<file path="config.mk">
export PLATFORM = asap7
export DESIGN_NAME = seg_scan16
export DESIGN_NICKNAME = d
export VERILOG_FILES = /design/src/rtl/seg_pkg.sv /design/src/rtl/hex7seg.sv /design/src/rtl/seg_scan16.sv
export SDC_FILE = /design/constraint.sdc
export NUM_CORES = 1
export LEC_CHECK = 0
export BUFFER_PORTS_ARGS = -buffer_cell BUFx2_ASAP7_75t_R
export CORE_MARGIN = 1
export CORE_UTILIZATION = 25
export CORNER = BC
export CTS_CLUSTER_DIAMETER = 20
export DETAILED_ROUTE_END_ITERATION = 7
export HOLD_SLACK_MARGIN = 15.0
export PLACE_DENSITY = 0.52
export SLEW_MARGIN = 20
export SYNTH_ARGS = -nofsm -noshare
export SYNTH_HDL_FRONTEND = slang
export SYNTH_SLANG_ARGS = --single-unit
export TNS_END_PERCENT = 10
</file>
<file path="constraint.sdc">
# times in ps, capacitances in fF
create_clock -name CLK -period 300 [get_ports CLK]
set_input_delay 45 -clock CLK [delete_from_list [all_inputs] [get_ports CLK]]
set_output_delay 45 -clock CLK [all_outputs]
set_load 3 [all_outputs]
</file>
<file path="src/rtl/seg_pkg.sv">
// Shared constants for the 7-segment scan display: hex decode table,
// segment-off pattern and digit count.
package seg_pkg;

  localparam int NUM_DIGITS = 4;

  // Active-high segment patterns, bit order {g,f,e,d,c,b,a}
  localparam logic [6:0] SEG_OFF = 7'h00;

  localparam logic [6:0] SEG_HEX [16] = '{
    7'h3F, 7'h06, 7'h5B, 7'h4F,
    7'h66, 7'h6D, 7'h7D, 7'h07,
    7'h7F, 7'h6F, 7'h77, 7'h7C,
    7'h39, 7'h5E, 7'h79, 7'h71
  };

endpackage

</file>
<file path="src/rtl/hex7seg.sv">
// Combinational nibble to active-high 7-segment decode ({g,f,e,d,c,b,a}).
module hex7seg
  import seg_pkg::*;
(
  input  logic [3:0] nib,
  output logic [6:0] seg
);

  assign seg = SEG_HEX[nib];

endmodule

</file>
<file path="src/rtl/seg_scan16.sv">
// Four-digit multiplexed hex display of a captured 16-bit value, with a
// per-slot blanking guard, optional leading-zero blanking and frame-aligned updates.
module seg_scan16
  import seg_pkg::*;
#(
  parameter int CLK_DIV        = 1000,
  parameter bit BLANK_LZ       = 1'b1,
  parameter bit SEG_ACTIVE_LOW = 1'b1
) (
  input  logic        CLK,
  input  logic        RST,
  input  logic        EN,
  input  logic [15:0] DATA,
  output logic [6:0]  SEG,
  output logic        DP,
  output logic [3:0]  AN,
  output logic        FRAME
);

  localparam int               CNT_W      = (CLK_DIV > 2) ? $clog2(CLK_DIV) : 1;
  localparam logic [CNT_W-1:0] CNT_LAST   = CNT_W'(CLK_DIV - 1);
  localparam logic [1:0]       LAST_DIGIT = 2'(NUM_DIGITS - 1);

  generate
    if (CLK_DIV < 2) begin : g_clk_div_check
      $error("seg_scan16: CLK_DIV must be >= 2");
    end
  endgenerate

  function automatic logic [6:0] seg_pol(input logic [6:0] s);
    return SEG_ACTIVE_LOW ? ~s : s;
  endfunction

  function automatic logic dp_pol(input logic lit);
    return SEG_ACTIVE_LOW ? ~lit : lit;
  endfunction

  logic [CNT_W-1:0] cnt;
  logic [1:0]       idx;
  logic [15:0]      shadow;
  logic [15:0]      disp;
  logic             wrap;
  logic             frame_edge;
  logic [3:0]       nib;
  logic [6:0]       hex_seg;
  logic             lz_blank;
  logic             blank;
  logic [6:0]       seg_nxt;
  logic [3:0]       an_nxt;
  logic             dp_nxt;

  assign wrap       = (cnt == CNT_LAST);
  assign frame_edge = wrap && (idx == LAST_DIGIT);

  // Prescaler and digit index
  always_ff @(posedge CLK or negedge RST) begin
    if (!RST) begin
      cnt <= '0;
      idx <= '0;
    end else if (wrap) begin
      cnt <= '0;
      idx <= idx + 2'd1;
    end else begin
      cnt <= cnt + 1'b1;
    end
  end

  // Shadow takes every strobe; display only moves on a frame boundary
  always_ff @(posedge CLK or negedge RST) begin
    if (!RST) begin
      shadow <= '0;
      disp   <= '0;
    end else begin
      if (EN) begin
        shadow <= DATA;
      end
      if (frame_edge) begin
        disp <= shadow;
      end
    end
  end

  hex7seg u_hex7seg (
    .nib (nib),
    .seg (hex_seg)
  );

  always_comb begin
    nib      = 4'h0;
    lz_blank = 1'b0;
    case (idx)
      2'd0: nib = disp[3:0];
      2'd1: begin
        nib      = disp[7:4];
        lz_blank = (disp[15:4] == 12'h000);
      end
      2'd2: begin
        nib      = disp[11:8];
        lz_blank = (disp[15:8] == 8'h00);
      end
      default: begin
        nib      = disp[15:12];
        lz_blank = (disp[15:12] == 4'h0);
      end
    endcase

    // cnt==0 is the inter-digit ghosting guard
    blank   = (cnt == '0) || (BLANK_LZ && lz_blank);
    seg_nxt = blank ? SEG_OFF : hex_seg;
    an_nxt  = blank ? 4'hF : ~(4'b0001 << idx);
    dp_nxt  = (idx == 2'd0) && (shadow != disp);
  end

  // Output register stage: pins lag cnt/idx by one cycle
  always_ff @(posedge CLK or negedge RST) begin
    if (!RST) begin
      SEG   <= seg_pol(SEG_OFF);
      DP    <= dp_pol(1'b0);
      AN    <= 4'hF;
      FRAME <= 1'b0;
    end else begin
      SEG   <= seg_pol(seg_nxt);
      DP    <= dp_pol(dp_nxt);
      AN    <= an_nxt;
      FRAME <= frame_edge;
    end
  end

endmodule
</file>
==> flow_metrics.tcl, run 1 <==
set metrics [dict create \
    outcome "finished, final reports clean" \
    maxCapViolCount 0 \
    synthTopCellsByArea "DFFASRHQNx1 48%, XNOR2x2 5.4%, AND2x2 4.5%, AO21x1 4.5%, NOR2x1 4.3%" \
    dr_wl_m3_um 334 \
    start_util_pct 25.3 \
    drt-pass1-iter-count 2 \
    layout.nets 408 \
    worstSetupStartpoint "cnt[0]" \
    synth_top_cell_area_share_pct 48.3 \
    grt_pass1_wl_um 1260 \
    slew_viol_final 0 \
    m4RoutedLength_um 53 \
    clk_pin_slew_ps 15 \
    die_w_um 15.4 \
    worst_pin_slew_ps 139 \
    cts_sinks 57 \
    setup_tns_ps 0 \
    post_drt_wl_per_cell_um 1.54 \
    min_path_type "input pin to flop" \
    final_core_util_pct 31.0 \
    pwr_density_cell_mw_per_mm2 8630 \
    fmax_mhz 4340 \
    post_route_cells_drive_above_1_share_pct 36.8 \
    dieArea_um2 236 \
    synth-seq-cells 57 \
    syn_area_um2 44.7 \
    drt_iter0_markers 38 \
    path_cells "OR3x1 > OR5x1 > NOR2x1 > BUFx3 > AOI21x1" \
    cp_num_buf_inv 1 \
    synth_cell_type_count 31 \
    postCtsSetupRepairBufs 0 \
    grt-ovfl-total 0 \
    synth.avg_cell_area_um2 0.160 \
    cts_made_buffers 9 \
    cellLeakagePower_nw 27.5 \
    dpl.cell_count 460 \
    die_h_um 15.4 \
    rsz0062_at_grt "no" \
    finalHoldViolCount 0 \
    peakVddDrop_v 0.00244 \
    fin_crit_sh_pct 76.8 \
    total_power_uw 472 \
    cts_max_level 3 \
    period_minus_slack_ps 230 \
    grt_max_degree 35 \
    syn_inst 280 \
    slew_headroom_pct 56.4 \
    insertion_delay_ps 45 \
    route.detailed.drc 0 \
    layoutNonFillerInstCount 492 \
    track_usage_pct 4.26 \
    drt_wl_total_um 760 \
    dpl.hpwl_um 577 \
    port_buffers 31 \
    timing.rr.start "cnt[0]" \
    grt_pass1_vias 2662 \
    root_buffer "BUFx4" \
    cp_slowest_cell "DFFASRHQNx1" \
    cts_tree "built" \
    core_um2 176 \
    rows 49 \
    crit_family "simple AND/OR/NAND/NOR gates" \
    synth_top_area_cell "DFFASRHQNx1" \
    cts_max_path_buffers 2 \
    postRouteAntennaNets 0 \
    wl_m2_um 356 \
    area_growth_syn_to_layout_pct 22.1 \
    path_class "flop to flop" \
    io_pins 32 \
    cp-start-kind "flop" \
    holdCritStartpoint "DATA[11]" \
    rrSetupSlack_ps 70 \
    cp_slowest_stage_delay_ps 55 \
    synth_seq_area_share_pct 48.3 \
    place_congestion 0.511 \
    cp_max_fo 12 \
    fin_worst_skew_ps 3.13 \
    worst-endpoint-arrival_ps 270 \
    vias 2799 \
    setup_viol 0 \
    worstSetupEndpointType "flop" \
    num_antenna_cells 0 \
    vias_per_cell 5.69 \
    synth_warnings 1 \
    critical_path_required_ps 340 \
    most-common-layout-cells "57 x DFFASRHQNx1, 57 x TIEHIx1, 50 x BUFx2, 23 x AND2x2, 23 x AO21x1" \
    whs_ps 21.6 \
]
==> power by group <==
group	internal, mW	switching (mW)
clock	0.117	0.102
combinational	0.0246	0.0245
sequential	0.194	0.0103
==> cell usage after synthesis <==
master	instances
NOR2x1	22
AND3x1	6
INVx3	1
BUFx3	1
AOI22x1	3
OR3x1	11
OR2x2	8
AND2x4	1
XOR2x2	4
AOI21x1	11
OA211x2	9
OR5x1	3
INVx2	1
AO21x1	23
AOI211x1	6
NAND2x1	10
AO221x1	4
AND2x2	23
XNOR2x2	15
OA222x2	1
OAI21x1	3
AND5x1	3
DFFASRHQNx1	57
MAJx2	1
OA21x2	6
BUFx6f	3
INVx1	22
TIEHIx1	1
AND4x1	8
BUFx2	6
AO211x2	7
==> final cells by class <==
| cell class | count | area, µm² |
|---|---|---|
| clock buffer | 14 | 1.49 |
| clock inverter | 2 | 0.146 |
| fill | 818 | 122 |
| inverter | 24 | 1.09 |
| multi-input combinational | 188 | 21.0 |
| sequential | 57 | 21.6 |
| tap | 98 | 2.86 |
| tie | 57 | 2.49 |
| timing repair buffer | 52 | 3.92 |
==> path summary, 6_finish.rpt <==
path | end | depth (start not counted)
worst max register to register | disp[10] | 5
worst max-delay path | disp[10] | 5
worst min register to register | cnt[0] | 0
max in group asynchronous | shadow[1] | 2
worst min-delay path | shadow[11] | 3
min in group asynchronous | FRAME | 1
==> sequential cells by signal, summed over array words and instances, names as in the netlist <==
name,flops
disp,16
shadow,16
cnt,10
SEG,7
AN,4
idx,2
DP,1
FRAME,1
==> tightest hold or removal path, cell delays in order <==
cell    delay, ps
BUFx2          10
BUFx2          12
AO21x1         13
==> routing by layer <==
metal | vias up | share of wire [%] | GRT usage [%]
M7 | - | 0 | 0
M6 | 0 | 0 | 0
M5 | 0 | 2.0 | 1.31
M4 | 15 | 7.0 | 2.23
M3 | 72 | 44 | 7.29
M2 | 1582 | 47 | 10.2
M1 | 1130 | - | -
==> timing repair <==
| action | in CTS | in global routing |
|---|---|---|
| hold endpoints to repair | 16 | 0 |
| hold buffers | 16 | 0 |
| gates resized for setup | 0 | 0 |
==> stage by stage <==
| step | worst slack [ps] | area [µm²] |
|---|---|---|
| floorplan | 100 | 47.2 |
| global placement | 75.4 | 51.8 |
| detailed placement | 72.5 | 51.8 |
| CTS | 70.1 | 54.6 |
| global route | 60.8 | 54.6 |
| finish | 69.7 | 54.6 |
==> cells by family after synthesis <==
kind of cell | Yosys count | share of synthesized area [%]
XOR/XNOR | 19 | 6.81
buffers and inverters | 34 | 4.60
adder cells (fa/ha/maj) | 1 | 0.293
AND/OR/NAND/NOR | 95 | 19.4
flip-flops | 57 | 48.3
AO/OA/AOI/OAI | 73 | 20.5
other | 1 | 0.0978
(Power assumes the default switching activity.)
==> inputs of run 2 (changes only) <==
- ABC_AREA: not set -> 1
- clock period: 300 -> 225 ps (I/O delays scaled with it)
==> run 2 against run 1 <==
Worst setup slack lost 59 ps. Non-clock buffer count grew 25. Power grew 43%. Die area grew 3.3%. Synthesized area grew 3.8%. Register-to-register slack lost 59 ps. First-iteration DRC count grew 63%. Design area grew 7.4%. Global-route usage grew 0.36 points. Sequential cell count is the same. Final cell count grew 13%.
==> flow_metrics.tcl, run 2 <==
set metrics [dict create \
    clk_pin_slew_ps 15 \
    outcome "finished, final reports clean" \
    start_util_pct 25.4 \
    rrSetupSlack_ps 11 \
    pwr-share-seq_pct 40.3 \
    die_h_um 15.6 \
    path_cells "NOR2x2 > AND2x2 > INVx1 > OAI21x1 > NAND2x1 > NAND2x2 > NOR2x2 > NOR2x2 > NAND2x2" \
    ys.flop_type "DFFASRHQNx1" \
    route.detailed.drc 0 \
    setup_viol 0 \
    finalHoldViolCount 0 \
    root_buffer "BUFx4" \
    port_buffers 31 \
    cellLeakagePower_nw 30.7 \
    track_usage_pct 4.62 \
    area_growth_syn_to_layout_pct 26.3 \
    grt_util_m3_pct 8.29 \
    postCtsSetupRepairBufs 0 \
    slew_viol_final 0 \
    cp-start-kind "flop" \
    cp_num_buf_inv 1 \
    hold_end "shadow[1]" \
    most-common-layout-cells "69 x BUFx2, 57 x DFFASRHQNx1, 57 x TIEHIx1, 40 x NAND2x1, 34 x INVx1" \
    postRouteAntennaNets 0 \
    dpl.cell_count 503 \
    peakVddDrop_v 0.00269 \
    p_sw_uw 193 \
    slew_headroom_pct 66.9 \
    worst-endpoint-arrival_ps 247 \
    min_path_type "input pin to flop" \
    synth-seq-cells 57 \
    critical_path_required_ps 258 \
    syn_area_um2 46.4 \
    fin_worst_skew_ps 3.04 \
    grt_pass1_vias 2874 \
    place_congestion 0.549 \
    synth.most_common_cell "DFFASRHQNx1" \
    post_route_cells_drive_above_1_share_pct 30.8 \
    clock_power_share_pct 48.4 \
    synth_seq_area_share_pct 46.5 \
    layoutNonFillerInstCount 554 \
    cts_max_path_buffers 2 \
    dpl.hpwl_um 636 \
    synth_warnings 1 \
    cp_max_fo 9 \
    m4RoutedLength_um 58 \
    maxCapViolCount 0 \
    cp_slowest_stage_delay_ps 63 \
    drt_iter0_markers 62 \
    timing.rr.start "idx[1]" \
    use_m2_pct 10.8 \
    cts_tree "built" \
    rows 50 \
    num_antenna_cells 0 \
    cts_max_level 3 \
    synth_commonest_cells "57 x DFFASRHQNx1, 40 x NAND2x1, 34 x INVx1" \
    cp_slowest_cell "DFFASRHQNx1" \
    fillers 894 \
    synth.avg_cell_area_um2 0.148 \
    reg_top3 "disp x16, shadow x16, cnt x10" \
    setup_tns_ps 0 \
    fin_crit_sh_pct 95.1 \
    design_area_um2 58.7 \
    layout.nets 468 \
    io_pins 32 \
    cts_made_buffers 9 \
    crit_family "simple AND/OR/NAND/NOR gates" \
    worstSetupEndpointType "flop" \
    syn_inst 314 \
    synth_top_area_cell "DFFASRHQNx1" \
    drt-pass1-iter-count 3 \
    swShare_pct 28.6 \
    post_drt_wl_per_cell_um 1.54 \
    holdPathStages 4 \
    holdCritStartpoint "DATA[1]" \
    rr_endpoint "SEG[1]" \
    fmax_mhz 4680 \
    drt_wl_total_um 855 \
    top_usage_layer "M2" \
    layout.cells.most_common "BUFx2" \
    wl_m2_um 374 \
    vias 3042 \
    p_comb_share_pct 11.3 \
    rsz0062_at_grt "no" \
    vias_per_cell 5.49 \
    synth_top_cell_area_share_pct 46.5 \
    crit_top_cell "NOR2x2" \
    grt-ovfl-total 0 \
    dieArea_um2 244 \
    r2r.worst_path.cells 9 \
    die_w_um 15.6 \
    grt_max_degree 40 \
    synth_cell_type_count 27 \
    path_class "flop to flop" \
    core_um2 183 \
    grtUsagem4_pct 2.38 \
    synthTopCellsByArea "DFFASRHQNx1 47%, NAND2x1 7.5%, OAI21x1 7.5%, AO21x1 5.8%, NOR2x1 5.7%" \
    dr_wl_m3_um 404 \
    pwr_density_cell_mw_per_mm2 11500 \
    grt_pass1_wl_um 1420 \
    ys_async_sr_fraction_pct 100 \
    insertion_delay_ps 47 \
    worst_pin_slew_ps 106 \
    period_minus_slack_ps 214 \
    placed_cell_area_um2 54.3 \
    cts_sinks 57 \
    p_int_uw 482 \
]
==> run 2: how the worst max path moves through the flow <==
stage | start | endpoint | slack (ps) | cells after the start
final | idx[1] | SEG[1] | 11 | 9
after global placement | idx[1] | SEG[1] | 17 | 8
after detailed placement | idx[1] | SEG[1] | 12 | 8
after CTS | idx[1] | SEG[1] | 11 | 8
after global routing | idx[1] | SEG[1] | 2 | 8
after floorplan | idx[1] | SEG[1] | 30 | 8
==> run 2: cell families (layout without fill, tap and decap cells) <==
kind of cell | after synthesis | after routing | synth area share, %
XOR/XNOR | 19 | 19 | 6.56
AO/OA/AOI/OAI | 78 | 78 | 17.7
other | 1 | 57 | 0.0942
buffers and inverters | 49 | 133 | 5.90
flip-flops | 57 | 57 | 46.5
AND/OR/NAND/NOR | 110 | 110 | 23.2
==> run 2: area by class of cell <==
cell class | count | area (µm²) | area share, %
Multi-Input combinational cell | 207 | 22.0 | 37.6
Sequential cell | 57 | 21.6 | 36.8
Tap cell | 100 | 2.92 | 4.97
Timing Repair Buffer | 77 | 5.95 | 10.1
Clock inverter | 1 | 0.0875 | 0.149
Inverter | 40 | 1.85 | 3.16
Clock buffer | 15 | 1.72 | 2.93
Tie cell | 57 | 2.49 | 4.25
==> run 2: tightest hold or removal path, cell delays in order <==
cell	delay, ps
BUFx2	10
BUFx2	12
BUFx2	12
AO21x1	13
==> run 2: through the flow <==
stage / hold WS [ps] / utilization, % / total power, mW / setup WS [ps]
2_1_floorplan: 7.96 / - / 0.322 / 29.7
3_3_place_gp: 32.6 / 29.7 / 0.342 / 17.1
3_5_place_dp: 33.5 / 29.7 / 0.342 / 12.5
4_1_cts: 20.1 / 32.1 / 0.681 / 10.9
5_1_grt: 18.3 / 32.1 / 0.698 / 2.41
6_report: 21.4 / 32.1 / 0.675 / 11.1
==> run 2: routing by layer <==
layer,vias up,share of wire (%)
M1,1221,-
M2,1702,44
M3,97,47
M4,22,6.8
M5,0,2.0
M6,0,0
M7,-,0
==> run 2: what timing repair did <==
| item | in CTS | in global routing |
|---|---|---|
| resized for setup | 0 | 0 |
| hold buffers | 35 | 0 |
| hold endpoints to repair | 34 | 0 |
==> run 2: power groups by stage <==
stage          registers [mW]  clock network [mW]  logic (mW)
2_1_floorplan           0.277                   0      0.0449
3_3_place_gp            0.279                   0      0.0629
3_5_place_dp            0.279                   0      0.0633
4_1_cts                 0.273               0.332      0.0765
5_1_grt                 0.273               0.344      0.0808
6_report                0.272               0.327      0.0762
==> inputs of run 3 (changes only) <==
- MAX_ROUTING_LAYER: not set -> M5
- PLACE_DENSITY: 0.52 -> 0.46
==> run 3 against run 2 <==
Hold slack worse by 6.0 ps. Via count decreased by 0.26%. Non-clock buffer count shrank 5. Critical path type unchanged. Clock power rose by 6.1%. Sequential power about the same. Sequential cell count unchanged. Final cell count fell by 1.1%. Die area is the same. Design area fell by 0.50%. Register-to-register slack improved by 2 ps. Largest power group unchanged. Sequential share of layout area increased by 0.18 points.
==> flow_metrics.tcl, run 3 (synthesis results as in run 2) <==
set metrics [dict create \
    layout.nets 463 \
    dp_slack_ps 15.9 \
    vias 3034 \
    die_w_um 15.6 \
    cp-start-kind "flop" \
    setup_viol 0 \
    die_h_um 15.6 \
    grt_pass1_vias 2897 \
    fin_worst_skew_ps 2.54 \
    cellLeakagePower_nw 30.4 \
    insertion_delay_ps 46 \
    min_path_type "input pin to async pin" \
    grt_pass1_wl_um 1410 \
    start_util_pct 25.4 \
    ctsHoldBuffers 33 \
    setup_tns_ps 0 \
    num_antenna_cells 0 \
    drt_iter0_markers 28 \
    outcome "finished, final reports clean" \
    pwr_density_cell_mw_per_mm2 11900 \
    period_minus_slack_ps 211 \
    postCtsSetupRepairBufs 0 \
    core_um2 183 \
    io_pins 32 \
    clock_power_share_pct 49.9 \
    p_comb_share_pct 10.9 \
    peakVddDrop_v 0.00307 \
    post_route_cells_drive_above_1_share_pct 29.9 \
    path_class "flop to flop" \
    m4RoutedLength_um 45 \
    cts_max_level 3 \
    area_growth_syn_to_layout_pct 25.7 \
    swShare_pct 27.4 \
    fin_crit_sh_pct 94.0 \
    r2r.worst_path.cells 8 \
    vias_per_cell 5.54 \
    cts_max_path_buffers 2 \
    p_int_uw 504 \
    dieArea_um2 244 \
    clk_pin_slew_ps 15 \
    worstSetupEndpointType "flop" \
    worst_pin_slew_ps 121 \
    fmax_mhz 4730 \
    whs_ps 15.4 \
    root_buffer "BUFx4" \
    routed.top_layer "M5" \
    p_sw_uw 190 \
    wl_m2_um 393 \
    finalHoldViolCount 0 \
    cts_made_buffers 9 \
    critical_path_required_ps 259 \
    cp_max_fo 9 \
    dr_wl_m3_um 397 \
    slew_viol_final 0 \
    grt-ovfl-total 0 \
    rows 50 \
    rsz0062_at_grt "no" \
    most-common-layout-cells "64 x BUFx2, 57 x DFFASRHQNx1, 57 x TIEHIx1, 40 x NAND2x1, 34 x INVx1" \
    postCtsResizedCells 0 \
    postRouteAntennaNets 0 \
    dpl.hpwl_um 658 \
    grt_max_degree 33 \
    track_usage_pct 5.99 \
    worst-endpoint-arrival_ps 245 \
    cts_tree "built" \
    maxCapViolCount 0 \
    route.detailed.drc 0 \
    port_buffers 31 \
    pwr-share-seq_pct 39.2 \
    worst_slack_ps 13.6 \
    drt-pass1-iter-count 2 \
    design_area_um2 58.4 \
    layout.cells.most_common "BUFx2" \
    placed_cell_area_um2 54.0 \
    drt_wl_total_um 859 \
    place_congestion 0.578 \
    cts_sinks 57 \
    slew_headroom_pct 62.3 \
    post_drt_wl_per_cell_um 1.57 \
    reg_top3 "disp x16, shadow x16, cnt x10" \
]
[run 3: cell types whose count changed in the layout (fill, tap and decap cells not counted), sizes merged]
cell and delta:
BUF -6
[run 3: area by class of cell]
type                    count  area, µm²
fillers                   903        125
multi-input cells         207       22.0
flip-flops and latches     57       21.6
repair buffers             72       5.54
well taps                 100       2.92
tie cells                  57       2.49
clock buffers              14       1.85
inverters                  40       1.85
clock inverters             1     0.0729
[run 3: worst paths after layout]
kind,start,slack [ps],endpoint
setup / recovery,idx[1],14,SEG[1]
hold / removal,RST,15,disp[9]
setup reg to reg,idx[1],14,SEG[1]
hold reg to reg,cnt[0],33,cnt[0]
max in group asynchronous,RST,152,disp[15]
min in group CLK,DATA[9],22,shadow[9]
[run 3: power by group through the flow]
| stage | registers [mW] | clock network, mW | logic, mW |
|---|---|---|---|
| detailed placement | 0.279 | 0 | 0.0634 |
| global route | 0.273 | 0.366 | 0.0800 |
| CTS | 0.273 | 0.355 | 0.0758 |
| finish | 0.272 | 0.347 | 0.0754 |
| global placement | 0.279 | 0 | 0.0633 |
| floorplan | 0.277 | 0 | 0.0449 |
[run 3: routing by layer]
metal	up-vias	global-route usage [%]
M3	99	8.43
M7	-	-
M4	25	1.55
M5	0	1.71
M2	1700	11.0
M1	1210	-
M6	0	-
[run 3: per-stage QoR]
step / cells / total power, mW / util, %
global route: 548 / 0.719 / 31.9
finish: 548 / 0.695 / 31.9
floorplan: 370 / 0.322 / -
global placement: 500 / 0.342 / 29.5
detailed placement: 500 / 0.342 / 29.5
CTS: 548 / 0.704 / 31.9
[run 3: critical path, cell delays in order (launching register included)]
cell and delay [ps]:
DFFASRHQNx1 61, NOR2x2 26, AND2x4 23, INVx2 6, OAI21x1 15, NAND2x1 23
NAND2x1 13, AO21x1 22, NAND2x2 10
